`config.mk`:
```
export PLATFORM = ihp-sg13g2
export DESIGN_NAME = seg_page_sched
export DESIGN_NICKNAME = d
export VERILOG_FILES = /design/src/rtl/seg_page_sched.sv
export SDC_FILE = /design/constraint.sdc
export NUM_CORES = 1
export LEC_CHECK = 0
export BUFFER_PORTS_ARGS = -buffer_cell sg13g2_buf_4
export CORE_AREA = 18 18 157 160
export CTS_BUF_LIST = sg13g2_buf_8
export CTS_CLUSTER_SIZE = 7
export DETAILED_ROUTE_END_ITERATION = 10
export DIE_AREA = 0 0 175 178
export PLACE_DENSITY = 0.82
export SYNTH_ARGS = -nofsm -noshare
export SYNTH_HDL_FRONTEND = slang
export SYNTH_SLANG_ARGS = --single-unit
```
`constraint.sdc`:
```
create_clock -name fin -period 2.4 [get_ports fin]
set_input_delay 0.72 -clock fin [delete_from_list [all_inputs] [get_ports fin]]
set_output_delay 0.72 -clock fin [all_outputs]
set_load 0.05 [all_outputs]
```
`src/rtl/seg_page_sched.sv`:
```
// Page scheduler for the 4-digit 7-segment scanner: rotates background pages A/B
// on a dwell timer and lets a transient override message preempt rotation.
module seg_page_sched #(
    parameter int DWELL    = 50_000_000,
    parameter int OVR_TIME = 100_000_000
) (
    input  logic        fin,
    input  logic        rst,
    input  logic        en,
    input  logic [15:0] a_digits,
    input  logic [3:0]  a_dp,
    input  logic        a_valid,
    input  logic [15:0] b_digits,
    input  logic [3:0]  b_dp,
    input  logic        b_valid,
    input  logic        ovr_req,
    input  logic [15:0] ovr_digits,
    input  logic [3:0]  ovr_dp,
    output logic        ovr_ack,
    output logic [3:0]  num1,
    output logic [3:0]  num2,
    output logic [3:0]  num3,
    output logic [3:0]  num4,
    output logic [3:0]  dp_n,
    output logic [1:0]  page,
    output logic        page_start
);

    localparam int DW = $clog2(DWELL);
    localparam int OW = $clog2(OVR_TIME);
    localparam logic [DW-1:0] DWELL_LAST = DW'(DWELL - 1);
    localparam logic [OW-1:0] OVR_LAST   = OW'(OVR_TIME - 1);

    // State encodings double as the page code driven to the scanner.
    typedef enum logic [1:0] {
        ST_A     = 2'd0,
        ST_B     = 2'd1,
        ST_OVR   = 2'd2,
        ST_BLANK = 2'd3
    } state_t;

    state_t        state_r, next_state_s;
    state_t        ret_r, next_ret_s;
    logic [DW-1:0] dwell_cnt_r, dwell_nxt_s;
    logic [OW-1:0] ovr_cnt_r, ovr_nxt_s;
    logic [15:0]   ovr_digits_r;
    logic [3:0]    ovr_dp_r;
    logic          dwell_exp_s;
    logic [15:0]   dig_nxt_s;
    logic [3:0]    dp_nxt_s;

    function automatic state_t fallback_from(input state_t from, input logic a_v, input logic b_v);
        state_t res;
        if (from == ST_A) begin
            res = b_v ? ST_B : ST_BLANK;
        end else begin
            res = a_v ? ST_A : ST_BLANK;
        end
        return res;
    endfunction

    function automatic state_t return_to(input state_t ret, input logic a_v, input logic b_v);
        state_t res;
        case (ret)
            ST_A:    res = a_v ? ST_A : fallback_from(ST_A, a_v, b_v);
            ST_B:    res = b_v ? ST_B : fallback_from(ST_B, a_v, b_v);
            default: res = ST_BLANK;
        endcase
        return res;
    endfunction

    // Next-state selection in priority order: override, validity loss, dwell, blank exit.
    always_comb begin
        next_state_s = state_r;
        dwell_exp_s  = 1'b0;
        case (state_r)
            ST_BLANK: begin
                if (a_valid) begin
                    next_state_s = ST_A;
                end else if (b_valid) begin
                    next_state_s = ST_B;
                end else begin
                    next_state_s = ST_BLANK;
                end
            end
            ST_A: begin
                if (!a_valid) begin
                    next_state_s = fallback_from(ST_A, a_valid, b_valid);
                end else if (en && (dwell_cnt_r == DWELL_LAST)) begin
                    dwell_exp_s  = 1'b1;
                    next_state_s = b_valid ? ST_B : ST_A;
                end else begin
                    next_state_s = ST_A;
                end
            end
            ST_B: begin
                if (!b_valid) begin
                    next_state_s = fallback_from(ST_B, a_valid, b_valid);
                end else if (en && (dwell_cnt_r == DWELL_LAST)) begin
                    dwell_exp_s  = 1'b1;
                    next_state_s = a_valid ? ST_A : ST_B;
                end else begin
                    next_state_s = ST_B;
                end
            end
            ST_OVR: begin
                if (ovr_cnt_r == OVR_LAST) begin
                    next_state_s = return_to(ret_r, a_valid, b_valid);
                end else begin
                    next_state_s = ST_OVR;
                end
            end
            default: next_state_s = ST_BLANK;
        endcase

        // A re-accept inside the override keeps the page originally interrupted.
        if (ovr_req) begin
            next_state_s = ST_OVR;
            next_ret_s   = (state_r == ST_OVR) ? ret_r : state_r;
        end else begin
            next_ret_s   = ret_r;
        end
    end

    // Counter updates; any page change or dwell expiry restarts the dwell count.
    always_comb begin
        if ((next_state_s != state_r) || dwell_exp_s) begin
            dwell_nxt_s = {DW{1'b0}};
        end else if (en && ((state_r == ST_A) || (state_r == ST_B))) begin
            dwell_nxt_s = dwell_cnt_r + {{(DW-1){1'b0}}, 1'b1};
        end else begin
            dwell_nxt_s = dwell_cnt_r;
        end

        if (ovr_req || (next_state_s != ST_OVR)) begin
            ovr_nxt_s = {OW{1'b0}};
        end else begin
            ovr_nxt_s = ovr_cnt_r + {{(OW-1){1'b0}}, 1'b1};
        end
    end

    // Content for the page being entered; a fresh accept shows the request content directly.
    always_comb begin
        case (next_state_s)
            ST_A: begin
                dig_nxt_s = a_digits;
                dp_nxt_s  = a_dp;
            end
            ST_B: begin
                dig_nxt_s = b_digits;
                dp_nxt_s  = b_dp;
            end
            ST_OVR: begin
                dig_nxt_s = ovr_req ? ovr_digits : ovr_digits_r;
                dp_nxt_s  = ovr_req ? ovr_dp : ovr_dp_r;
            end
            default: begin
                dig_nxt_s = 16'hFFFF;
                dp_nxt_s  = 4'h0;
            end
        endcase
    end

    // State, counters, override snapshot and registered scanner outputs.
    always_ff @(posedge fin) begin
        if (rst) begin
            state_r      <= ST_BLANK;
            ret_r        <= ST_BLANK;
            dwell_cnt_r  <= {DW{1'b0}};
            ovr_cnt_r    <= {OW{1'b0}};
            ovr_digits_r <= 16'h0000;
            ovr_dp_r     <= 4'h0;
            ovr_ack      <= 1'b0;
            page_start   <= 1'b0;
            page         <= 2'd3;
            {num1, num2, num3, num4} <= 16'hFFFF;
            dp_n         <= 4'h0;
        end else begin
            state_r     <= next_state_s;
            ret_r       <= next_ret_s;
            dwell_cnt_r <= dwell_nxt_s;
            ovr_cnt_r   <= ovr_nxt_s;
            if (ovr_req) begin
                ovr_digits_r <= ovr_digits;
                ovr_dp_r     <= ovr_dp;
            end
            ovr_ack      <= ovr_req;
            page_start   <= ovr_req || (next_state_s != state_r);
            page         <= next_state_s;
            {num1, num2, num3, num4} <= dig_nxt_s;
            dp_n         <= dp_nxt_s;
        end
    end

endmodule

```
After elaboration in Yosys (flattened, before gate mapping)
Index checks and enable logic that the tools add are counted.
Widths: inputs -> output; s select.
{ "totals": {"reg_bits": 99, "word_cells": 60, "output_inout_bits": 24, "in_bits": 66} }
{ "op_classes": {"bitwise": 1, "n_eq_ne": 10, "reduce_logical": 12, "add_sub_neg": 2, "mux": 22} }
{ "op_table": {"columns": ["op", "n"], "rows": [
  ["$pmux 16 s3", 1],
  ["$add 27x1->27 const B", 1],
  ["$eq 27x27->1 const B", 1],
  ["$add 26x1->26 const B", 1],
  ["$eq 26x26->1 const B", 1],
  ["$mux 16", 1],
  ["$mux 2", 8],
  ["$pmux 4 s3", 1],
  ["$pmux 2 s4", 1],
  ["$mux 1", 7],
  ["$eq 2x1->1 const B", 3],
  ["$eq 2x2->1 const B", 3],
  ["$logic_not 2->1", 3],
  ["$logic_or 1x1->1", 4],
  ["$mux 4", 1],
  ["$pmux 2 s2", 1],
  ["$reduce_or 2->1", 2],
  ["$logic_and 1x1->1", 2],
  ["$ne 2x2->1", 1],
  ["$ne 2x2->1 const B", 1],
  ["$pmux 1 s2", 1],
  ["$reduce_and 2->1", 1],
  ["$not 1->1", 1]
]} }

Depth between registers and ports, before layout
Gate-level depths: netlist of run 1.
{ "logic_depth": {"depth_word": 9, "depth_mapped": 12, "ltp_nobuf": 7} }

Worst setup path before layout of run 1
OpenSTA, ideal clock, no wires.
{ "synth_path": {"path_kind": "input to register", "startpoint": "in b_valid", "endpoint": "reg dwell_cnt_r[23]", "arrival_time_ps": 1808, "required_time_ps": 2284, "path_stages": 10, "setup_ps": 116, "slack_ps": 476, "n_path_buf": 3, "path_cell_list": "and2_1 -> o21ai_1 -> nor4_1 -> a221oi_1 -> buf_2 -> a21o_2 -> a221oi_1 -> buf_4 -> buf_8 -> and2_1"} }
{ "synth_via": {"elab_chain_cells": 9, "word_cells_on_any_way": 16, "classes_between": "eq/ne: 1; mux: 13; reduce/logical: 2"} }
{ "synth_rtl": {"columns": ["item", "line", "rtl"], "rows": [
  ["start: declaration", "15", "input logic b_valid,"],
  ["$mux 2", "55, 80", null],
  ["$mux 2", "78", "if (a_valid) begin"],
  ["$pmux 2 s2", "64", "case (ret)"],
  ["$mux 2", "107", "if (ovr_cnt_r == OVR_LAST) begin"],
  ["$pmux 2 s4", "76", "case (state_r)"],
  ["$mux 2", "117", "if (ovr_req) begin"],
  ["$ne 2x2->1", "127", "if ((next_state_s != state_r) || dwell_exp_s) begin"],
  ["$logic_or 1x1->1 (*)", "127", null],
  ["$reduce_or 2->1 (no source line) (*)", null, null],
  ["end signal: assignment", "169", "dwell_cnt_r <= {DW{1'b0}};"],
  ["end signal: assignment", "181", "dwell_cnt_r <= dwell_nxt_s;"],
  ["end: declaration", "44", "logic [DW-1:0] dwell_cnt_r, dwell_nxt_s;"]
]} }
Every way passes the cells marked *; elsewhere a longest branch is shown, timed or not.
A chain may end at the register's enable or synchronous reset.

Final worst setup path of run 1
{ "layout_path": {"startpoint": "reg ovr_cnt_r[9]", "endpoint": "reg num1[0]"} }
{ "layout_via": {"elab_chain_cells": 6, "word_cells_on_any_way": 8, "classes_between": "eq/ne: 3; mux: 4; reduce/logical: 1"} }
{ "layout_rtl": {"columns": ["item", "line", "rtl"], "rows": [
  ["start: declaration", "45", "logic [OW-1:0] ovr_cnt_r, ovr_nxt_s;"],
  ["start signal: assignment", "170", "ovr_cnt_r <= {OW{1'b0}};"],
  ["start signal: assignment", "182", "ovr_cnt_r <= ovr_nxt_s;"],
  ["$eq 27x27->1 (*)", "107", null],
  ["$mux 2 (*)", "107", null],
  ["$pmux 2 s4 (*)", "76", null],
  ["$mux 2 (*)", "117", null],
  ["$eq 2x2->1, or another cell as far along", "144", "case (next_state_s)"],
  ["$pmux 16 s3 (*)", "144", null],
  ["end signal: assignment", "190", "{num1, num2, num3, num4} <= dig_nxt_s;"],
  ["end: declaration", "20", "output logic [3:0] num1,"]
]} }
Marked as above.

==> results of run 1 <==
-- layer usage --
layer	GRT usage	wire, um
Metal2	0.224	10400
Metal3	0.122	7930
Metal4	0.00816	1180
Metal5	0	33
-- cells by family after synthesis --
family / Yosys count
xor+xnor: 52
buf+inv: 64
other cells: 1
mux: 2
compound gates: 98
flops: 99
simple gates: 239
-- metrics by stage --
step / std cells / total power, mW / instance area (sq um) / hold slack (ns) / setup slack, ns
floorplan: 653 / 2.51 / 10200 / 0.279 / 0.476
global placement: 750 / 2.65 / 11400 / 0.293 / 0.150
detailed placement: 750 / 2.66 / 11400 / 0.296 / 0.128
CTS: 780 / 3.62 / 11900 / 0.306 / 0.361
global route: 780 / 3.70 / 11900 / 0.319 / 0.209
finish: 780 / 3.60 / 11900 / 0.307 / 0.287
-- Yosys cell counts (5+ instances only) --
master	n	area, sq um
nor3_1	17	154
nor4_1	6	65.3
buf_8	5	118
buf_1	18	131
dfrbpq_1	99	4850
nor2_1	44	319
nor2b_1	6	54.4
a21o_1	10	127
nand4_1	16	174
buf_2	10	90.7
a221oi_1	37	537
xnor2_1	33	479
o21ai_1	25	227
buf_4	7	102
and2_1	37	336
and3_1	6	76.2
nand2_1	71	515
xor2_1	19	276
nand3_1	15	136
inv_1	24	131
and4_1	6	87.1
a21oi_1	23	209
-- critical path, stage by stage, from the launching register on --
cell and delay, ns:
dfrbpq_1 0.20, nor4_1 0.32, and2_1 0.19, nand3_1 0.09, nor4_1 0.25, buf_1 0.21
buf_1 0.15, buf_1 0.18, nor3_1 0.08, a221oi_1 0.17, o21ai_1 0.14
-- power by group through the flow --
stage	Clock (mW)	Combinational, mW	Sequential (mW)
2_1_floorplan	0	0.146	2.36
3_3_place_gp	0	0.340	2.31
3_5_place_dp	0	0.345	2.31
4_1_cts	0.981	0.346	2.29
5_1_grt	1.03	0.378	2.29
6_report	0.961	0.352	2.29
-- flip-flops by register name, indices dropped and copies added (netlist names) --
| name | count |
|---|---|
| ovr_ack | 1 |
| dp_n | 4 |
| ovr_dp_r | 4 |
| page_start | 1 |
| ret_r | 2 |
| num3 | 4 |
| num2 | 4 |
| ovr_digits_r | 16 |
| state_r | 2 |
| num4 | 4 |
| ovr_cnt_r | 27 |
| num1 | 4 |
| dwell_cnt_r | 26 |
-- cell type report --
type | count | area (sq um)
flip-flops and latches | 99 | 4850
clock buffers | 17 | 401
fillers | 986 | 7540
repair buffers | 137 | 1640
multi-input cells | 391 | 4050
inverters | 24 | 131
tie cells | 99 | 719
clock inverters | 13 | 70.8
-- worst max-delay path by stage --
stage	endpoint	cells after the start	slack [ns]
floorplan	dwell_cnt_r[23]	10	0.48
global placement	ovr_cnt_r[2]	8	0.15
detailed placement	num1[0]	10	0.13
CTS	num1[0]	10	0.36
global route	num1[0]	8	0.21
finish	num1[0]	10	0.29
==> reports/metrics.csv, run 1 <==
stage,metric,value,unit
status,status,"complete, but fails checks",
status,violations,fanout limit,
timing,tightest_slew,0.390,ns
setup_path,path_max_fanout,8,
floorplan,die-area,31200,sq um
power_and_ir_drop,peakVddDrop,2.96,mV
setup_path,r2r_end,num1[0],
power_and_ir_drop,p_int,2.94,mW
job,maxCapViolCount,0,
global_routing,track_usage,0.0850,
cts,clk_pin_slew_worst_paths,0.03,ns
detailed_routing,vias,4559,
cts,cts.sinks,99,
logic_synthesis,yosys_warnings,1,
timing,timing.fmax,0.473,GHz
logic_synthesis,ys_seq_area_frac,0.512,
global_routing,antenna_found_initial,0,
timing,slew_violations,0,
power_and_ir_drop,netSwitchingFraction,0.183,
finish,antennaDiodeCount,0,
floorplan,placementRows,37,
global_routing,grt_pass1_vias,4556,
finish,final_util,0.611,
setup_path,worst_setup_path_start_kind,register,
global_routing,grt.overflow.total,0,
power_and_ir_drop,seqPwrFrac,0.635,
logic_synthesis,syn-instance-count,555,
setup_path,r2r_cells,10,
timing,period_share,0.880,
cts,clock_path_buffers,2,
cts,cts-root-buf,buf_8,
floorplan,initial_core_util,0.489,
timing,skew,0.00655,ns
floorplan,nWellTaps,0,
logic_synthesis,ys_seq_elements,99,
cts,cts_max_level,4,
setup_path,reg2reg_from,ovr_cnt_r[9],
power_and_ir_drop,comb_power_share,0.098,
logic_synthesis,synth_xor_area_frac,0.0796,
cts,cts_resized,0,
setup_path,critPathArrivalTime,2.20,ns
setup_path,endpoint_kind,register,
logic_synthesis,syn-mean-instance-area,17.1,sq um
timing,hold_viol_final,0,
logic_synthesis,synth_ff_type,dfrbpq_1,
timing,max-slew-margin-rel,0.844,
logic_synthesis,ys_types,35,
worst_hold_path,min_path_type,reg2reg,
finish,layout.nets,835,
timing,rsz0062_at_grt,no,
floorplan,core_area,19400,sq um
placement,io_buffers,89,
floorplan,die_y,178,um
finish,layout_common_cells,"99 x dfrbpq_1, 99 x tiehi, 89 x buf_4",
logic_synthesis,syn_area,9480,sq um
finish,layout-drive-gt1-share,0.149,
detailed_routing,drt_iter0_markers,245,
cts,cts_tree,built,
global_routing,grt_pass1_wl,29800,um
detailed_routing,ant_nets,0,
logic_synthesis,yosys.area_share.simple,0.223,
cts,cts_buffers,17,
logic_synthesis,synth_compound_area_frac,0.121,
global_routing,grt_max_degree,17,
setup_path,critPathLaunch,ovr_cnt_r[9],
power_and_ir_drop,clkPwrFrac,0.267,
power_and_ir_drop,power_density,304,nW/um^2
logic_synthesis,synth_mux_area_frac,0.00383,
worst_hold_path,min_path_cells,2,
cts,clkLatencyLatePin,0.23,ns
floorplan,die_w,175,um
detailed_routing,drc,0,
setup_path,rrSetupSlack,0.29,ns
detailed_routing,dr.pass1.iters,5,
timing,finalSetupTns,0,ns
cts,postCtsSetupRepairBufs,0,
setup_path,required,2.49,ns
detailed_routing,wl,19600,um
worst_hold_path,min-delay-start,ovr_digits_r[7],
detailed_routing,wire_per_inst,25.1,um
placement,hpwl,16100,um
timing,setup_viol,0,
power_and_ir_drop,p_leak,540,nW
detailed_routing,routed_via_density,5.84,
power_and_ir_drop,p_switching,0.659,mW
logic_synthesis,synth_comb_area_leader,simple AND/OR/NAND/NOR gates,
timing,timing.final.crit_period,2.11,ns
timing,drv_fanout,1,
worst_hold_path,min_to,ovr_digits_r[7],
floorplan,ioPinCount,90,
finish,area_growth,25.2,%
cts,hold_buffers,0,
setup_path,critPathKind,reg2reg,
placement,place_congestion,0.615,
No activity file was read; power rests on OpenSTA's default activity.
==> run 2, diff against run 1 <==
Settings changed: CELL_PAD_IN_SITES_DETAIL_PLACEMENT set to 1, CELL_PAD_IN_SITES_GLOBAL_PLACEMENT set to 1, CORE_AREA 18 18 157 160 to 18 18 162 165, DIE_AREA 0 0 175 178 to 0 0 180 183, PLACE_DENSITY 0.82 to 0.92.
==> run 2 against run 1 <==
  * Register-to-register slack hardly changed
  * Highest routed layer unchanged
  * Sequential share of layout area about the same
  * The run still ends with fanout limit unresolved
  * Via count increased by 1.0%
  * Clock power barely moved
==> reports/metrics.csv, run 2 (synthesized netlist as in run 1, its figures left out) <==
stage,metric,value,unit,change
setup_path,rrSetupSlack,0.30,ns,about the same
cts,clkLatencyLatePin,0.23,ns,about the same
finish,design_area,11900,sq um,about the same
global_routing,track_usage,0.0917,,+0.00673
cts,cts_buffers,17,,unchanged
timing,max-slew-margin-rel,0.863,,+0.0183
power_and_ir_drop,peakVddDrop,3.74,mV,+26%
finish,area_growth,25.2,%,about the same
power_and_ir_drop,power_density,304,nW/um^2,+0.23%
power_and_ir_drop,finalPower,3.61,mW,+0.29%
setup_path,endpoint_kind,register,,
timing,holdWs,0.313,ns,+0.00590 ns
setup_path,cpPeakStageDelay,0.34,ns,+0.02 ns
floorplan,nWellTaps,0,,unchanged
status,violations,fanout limit,,
placement,place_area,11400,sq um,about the same
setup_path,worst_setup_path_start_kind,input port,,
floorplan,ioPinCount,90,,unchanged
cts,cts_tree,built,,
setup_path,critPathLaunch,en,,
global_routing,grt_max_degree,17,,unchanged
global_routing,grt_pass1_wl,34500,um,+16%
placement,place_congestion,0.528,,-14%
setup_path,r2r_end,num2[3],,
cts,clk_pin_slew_worst_paths,0.03,ns,about the same
cts,postCtsSetupRepairBufs,0,,unchanged
finish,antennaDiodeCount,0,,unchanged
cts,cts-root-buf,buf_8,,
setup_path,required,2.49,ns,about the same
setup_path,critical-path-slowest-cell,a221oi_1,,
timing,hold_viol_final,0,,unchanged
cts,hold_buffers,0,,unchanged
timing,slew_violations,0,,unchanged
finish,layout-drive-gt1-share,0.150,,+0.00167
cts,cts_resized,0,,unchanged
timing,period_share,0.898,,+0.0174
timing,drv_fanout,1,,unchanged
timing,skew,0.00390,ns,-0.00265 ns
detailed_routing,routed_via_density,5.92,,+1.3%
finish,largest_register,ovr_cnt_r,,
floorplan,die_y,183,um,+2.8%
finish,layout.nets,833,,-0.24%
timing,timing.final.crit_period,2.15,ns,+0.0417 ns
setup_path,cpMostUsedCell,a221oi_1,,
detailed_routing,drt_iter0_markers,295,,+20%
detailed_routing,dr.pass1.iters,5,,unchanged
setup_path,reg2reg_from,dwell_cnt_r[21],,
detailed_routing,wire_per_inst,28.3,um,+13%
global_routing,grt.overflow.total,0,,unchanged
status,status,"complete, but fails checks",,
floorplan,die-area,32900,sq um,+5.7%
floorplan,core_area,20600,sq um,+6.3%
setup_path,crit_path_end,num2[3],,
timing,finalSetupTns,0,ns,unchanged
finish,largest_reg_flops,27,,unchanged
finish,layout_common_cells,"99 x dfrbpq_1, 99 x tiehi, 90 x buf_4",,
timing,tightest_slew,0.344,ns,-0.0460 ns
setup_path,path_max_fanout,7,,-1
floorplan,die_w,180,um,+2.9%
power_and_ir_drop,p_leak,524,nW,-3.1%
placement,io_buffers,89,,unchanged
detailed_routing,drc,0,,unchanged
setup_path,path_cells,"buf_4, nand3_1, or4_1, a221oi_1, nand2_2, buf_1, a221oi_1, o21ai_1",,
cts,cts.sinks,99,,unchanged
detailed_routing,wl,22000,um,+12%
timing,timing.fmax,0.464,GHz,-1.9%
cts,clock_path_buffers,2,,unchanged
timing,setup_viol,0,,unchanged
detailed_routing,vias,4606,,+1.0%
floorplan,placementRows,38,,+2.7%
finish,n_fill_cell,1395,,+41%
detailed_routing,ant_nets,0,,unchanged
finish,reg_top3,"ovr_cnt_r x27, dwell_cnt_r x26, ovr_digits_r x16",,
cts,cts_max_level,4,,unchanged
timing,rsz0062_at_grt,no,,
finish,final_util,0.576,,-0.0356
setup_path,critPathArrivalTime,2.24,ns,+0.04 ns
worst_hold_path,min_path_type,reg2reg,,
global_routing,antenna_found_initial,0,,unchanged
setup_path,critPathKind,in2reg,,
global_routing,grt_pass1_vias,4871,,+6.9%
placement,hpwl,17500,um,+8.6%
job,maxCapViolCount,0,,unchanged
setup_path,r2r_cells,8,,-2
floorplan,initial_core_util,0.460,,-0.0288
run 2: cell count changes in the layout (fill, tap and decap cells not counted):
cell,delta
buf_4,+1
buf_8,+1
buf_2,-1
buf_1,-3
run 2: critical path: cells and delay by family:
kind | cells | cell delay, ns
AO/OA/AOI/OAI | 3 | 0.68
buffers and inverters | 2 | 0.25
AND/OR/NAND/NOR | 3 | 0.59
run 2: per-stage QoR:
step,setup WS (ns),instances
floorplan,0.476,653
global placement,0.0628,748
detailed placement,0.0408,748
CTS,0.273,778
global route,0.141,778
finish,0.245,778
run 2: report_power, final:
part           internal (mW)  switching, mW
Combinational          0.142          0.218
Clock                  0.533          0.430
Sequential              2.27         0.0195
run 2: worst min path at each step:
stage                     from              end  cells past startpoint
2_1_floorplan      ovr_dp_r[3]      ovr_dp_r[3]                      2
3_3_place_gp       ovr_dp_r[0]      ovr_dp_r[0]                      2
3_5_place_dp   ovr_digits_r[3]  ovr_digits_r[3]                      2
4_1_cts            ovr_dp_r[3]          dp_n[3]                      2
5_1_grt            ovr_dp_r[0]      ovr_dp_r[0]                      2
6_report           ovr_dp_r[3]          dp_n[3]                      2
run 2: per-layer routing:
metal	routed length [um]	vias up	global-route usage
Metal5	9	-	0
Metal4	682	3	0.00193
Metal3	8670	118	0.127
Metal2	12700	2151	0.255
Metal1	-	2334	-
run 2: layout make-up:
cell class | instances | area, sq um | share of cell area
flip-flops and latches | 99 | 4850 | 0.409
multi-input cells | 391 | 4050 | 0.341
repair buffers | 135 | 1650 | 0.139
tie cells | 99 | 719 | 0.0605
clock buffers | 17 | 401 | 0.0338
inverters | 24 | 131 | 0.0110
clock inverters | 13 | 70.8 | 0.00596
==> run 3, diff against run 2 <==
Settings changed: ABC_CLOCK_PERIOD_IN_PS set to 2450, BUFFER_PORTS_ARGS -buffer_cell sg13g2_buf_4 to -buffer_cell sg13g2_buf_2.
Clock period 2.4 ns to 2.45 ns, I/O delays scaled along.
==> run 3 against run 2 <==
  * The run still ends with fanout limit unresolved
  * Worst hold slack got worse by 0.0063 ns
  * Via count shrank 0.48%
  * Clock-buffer cell count unchanged
  * Clock skew rose by 0.0040 ns
  * Sequential share of layout area rose by 1.8 points
  * Critical path depth is 2 higher
  * Utilization decreased by 2.4 points
  * Global-route usage decreased by 0.30 points
  * Power decreased by 3.3%
==> reports/metrics.csv, run 3 (synthesized netlist as in run 1, its figures left out) <==
stage,metric,value,unit,change
timing,setup_viol,0,,unchanged
finish,area_growth,19.9,%,
status,violations,fanout limit,,
floorplan,initial_core_util,0.460,,unchanged
timing,max-slew-margin-rel,0.833,,-0.0293
finish,largest_register,ovr_cnt_r,,
power_and_ir_drop,finalPower,3.49,mW,-3.3%
floorplan,die_y,183,um,unchanged
setup_path,critical-path-slowest-cell,nor4_1,,
finish,layout.nets,833,,unchanged
setup_path,critPathBufInv,4,,+2
global_routing,grt_pass1_vias,4817,,-1.1%
timing,timing.fmax,0.462,GHz,
global_routing,grt_max_degree,17,,unchanged
finish,multi_input_area,4050,sq um,unchanged
cts,cts_max_level,4,,unchanged
timing,worst_slack,0.285,ns,+0.0397 ns
timing,period_share,0.884,,
worst_hold_path,min_path_type,reg2reg,,
timing,tightest_slew,0.418,ns,+0.0735 ns
detailed_routing,wire_per_inst,27.4,um,-3.4%
finish,largest_reg_flops,27,,unchanged
detailed_routing,drt_iter0_markers,318,,+7.8%
status,status,"complete, but fails checks",,
detailed_routing,routed_via_density,5.89,,-0.48%
setup_path,cpMostUsedCell,buf_1,,
timing,finalSetupTns,0,ns,unchanged
cts,cts_buffers,17,,unchanged
cts,cts_resized,0,,unchanged
cts,cts.sinks,99,,unchanged
placement,place_congestion,0.513,,-2.9%
finish,reg_top3,"ovr_cnt_r x27, dwell_cnt_r x26, ovr_digits_r x16",,
power_and_ir_drop,p_leak,540,nW,+3.1%
cts,cts_tree,built,,
global_routing,grt.overflow.total,0,,unchanged
power_and_ir_drop,power_density,307,nW/um^2,+0.94%
floorplan,nWellTaps,0,,unchanged
placement,io_buffers,89,,unchanged
power_and_ir_drop,peakVddDrop,3.17,mV,-15%
global_routing,grt_pass1_wl,33500,um,-2.9%
timing,slew_violations,0,,unchanged
floorplan,ioPinCount,90,,unchanged
finish,antennaDiodeCount,0,,unchanged
setup_path,cpPeakStageDelay,0.37,ns,+0.03 ns
timing,rsz0062_at_grt,no,,
finish,layout-drive-gt1-share,0.153,,+0.00257
finish,final_util,0.551,,-0.0243
placement,place_ws,0.0688,ns,+0.0279 ns
setup_path,critPathKind,in2reg,,
finish,n_fill_cell,1439,,+3.2%
setup_path,worst_setup_path_start_kind,input port,,
job,maxCapViolCount,0,,unchanged
timing,drv_fanout,1,,unchanged
cts,postCtsSetupRepairBufs,0,,unchanged
setup_path,critPathArrivalTime,2.26,ns,+0.02 ns
timing,timing.final.crit_period,2.17,ns,
setup_path,path_cells,"buf_2, and2_1, o21ai_1, nor4_1, buf_1, buf_1, buf_1, nor3_1, a221oi_1, o21ai_1",,
detailed_routing,drc,0,,unchanged
timing,hold_viol_final,0,,unchanged
detailed_routing,ant_nets,0,,unchanged
timing,skew,0.00787,ns,+0.00397 ns
detailed_routing,wl,21300,um,-3.4%
cts,clock_path_buffers,2,,unchanged
cts,clkLatencyLatePin,0.24,ns,about the same
detailed_routing,dr.pass1.iters,4,,-1
setup_path,required,2.54,ns,+0.05 ns
floorplan,placementRows,38,,unchanged
finish,layout_common_cells,"99 x dfrbpq_1, 99 x tiehi, 93 x buf_2",,
cts,cts-root-buf,buf_8,,
finish,regArea,4850,sq um,unchanged
timing,holdWs,0.306,ns,-0.00634 ns
setup_path,cpLargestDelayFamily,buffers and inverters,,
setup_path,path_max_fanout,8,,+1
floorplan,core_area,20600,sq um,unchanged
placement,hpwl,16900,um,-3.6%
cts,clk_pin_slew_worst_paths,0.03,ns,about the same
setup_path,endpoint_kind,register,,
detailed_routing,vias,4584,,-0.48%
global_routing,antenna_found_initial,0,,unchanged
floorplan,die-area,32900,sq um,unchanged
global_routing,track_usage,0.0887,,-0.00302
cts,hold_buffers,0,,unchanged
floorplan,die_w,180,um,unchanged
-- run 3: worst register-to-register path, stage by stage, from the launching register on --
cell and delay (ns):
dfrbpq_1 0.21, and3_1 0.18, and4_1 0.22, nand3_1 0.09, nor4_1 0.34, buf_1 0.18
buf_1 0.16, buf_1 0.20, nor3_1 0.07, a221oi_1 0.14, o21ai_1 0.13
-- run 3: area by class of cell --
| type | instances | area share |
|---|---|---|
| Clock buffer | 17 | 0.0353 |
| Sequential cell | 99 | 0.427 |
| Inverter | 24 | 0.0115 |
| Timing Repair Buffer | 135 | 0.101 |
| Tie cell | 99 | 0.0632 |
| Multi-Input combinational cell | 391 | 0.356 |
| Clock inverter | 13 | 0.00622 |
-- run 3: path summary, 6_finish.rpt --
path                  from  endpoint  slack [ns]  cells after the start
max                b_valid   num2[0]        0.28                     10
min            ovr_dp_r[3]   dp_n[3]        0.31                      2
max reg2reg  ovr_cnt_r[22]   num2[0]        0.38                     10
min reg2reg    ovr_dp_r[3]   dp_n[3]        0.31                      2
-- run 3: stage by stage --
stage	instances	area, sq um
floorplan	653	10200
global placement	748	10900
detailed placement	748	10900
CTS	778	11400
global route	778	11400
finish	778	11400
-- run 3: metal layers --
| metal | up-vias | GRT usage | routed length (um) |
|---|---|---|---|
| Metal2 | 2129 | 0.244 | 12200 |
| Metal3 | 125 | 0.126 | 8540 |
| Metal1 | 2330 | - | - |
| Metal5 | - | 0 | 0 |
| Metal4 | 0 | 0.00110 | 559 |
-- run 3: power by group --
part           internal, mW  switching (mW)  total (mW)
sequential             2.22          0.0159        2.24
clock                 0.522           0.417       0.940
combinational         0.101           0.213       0.314
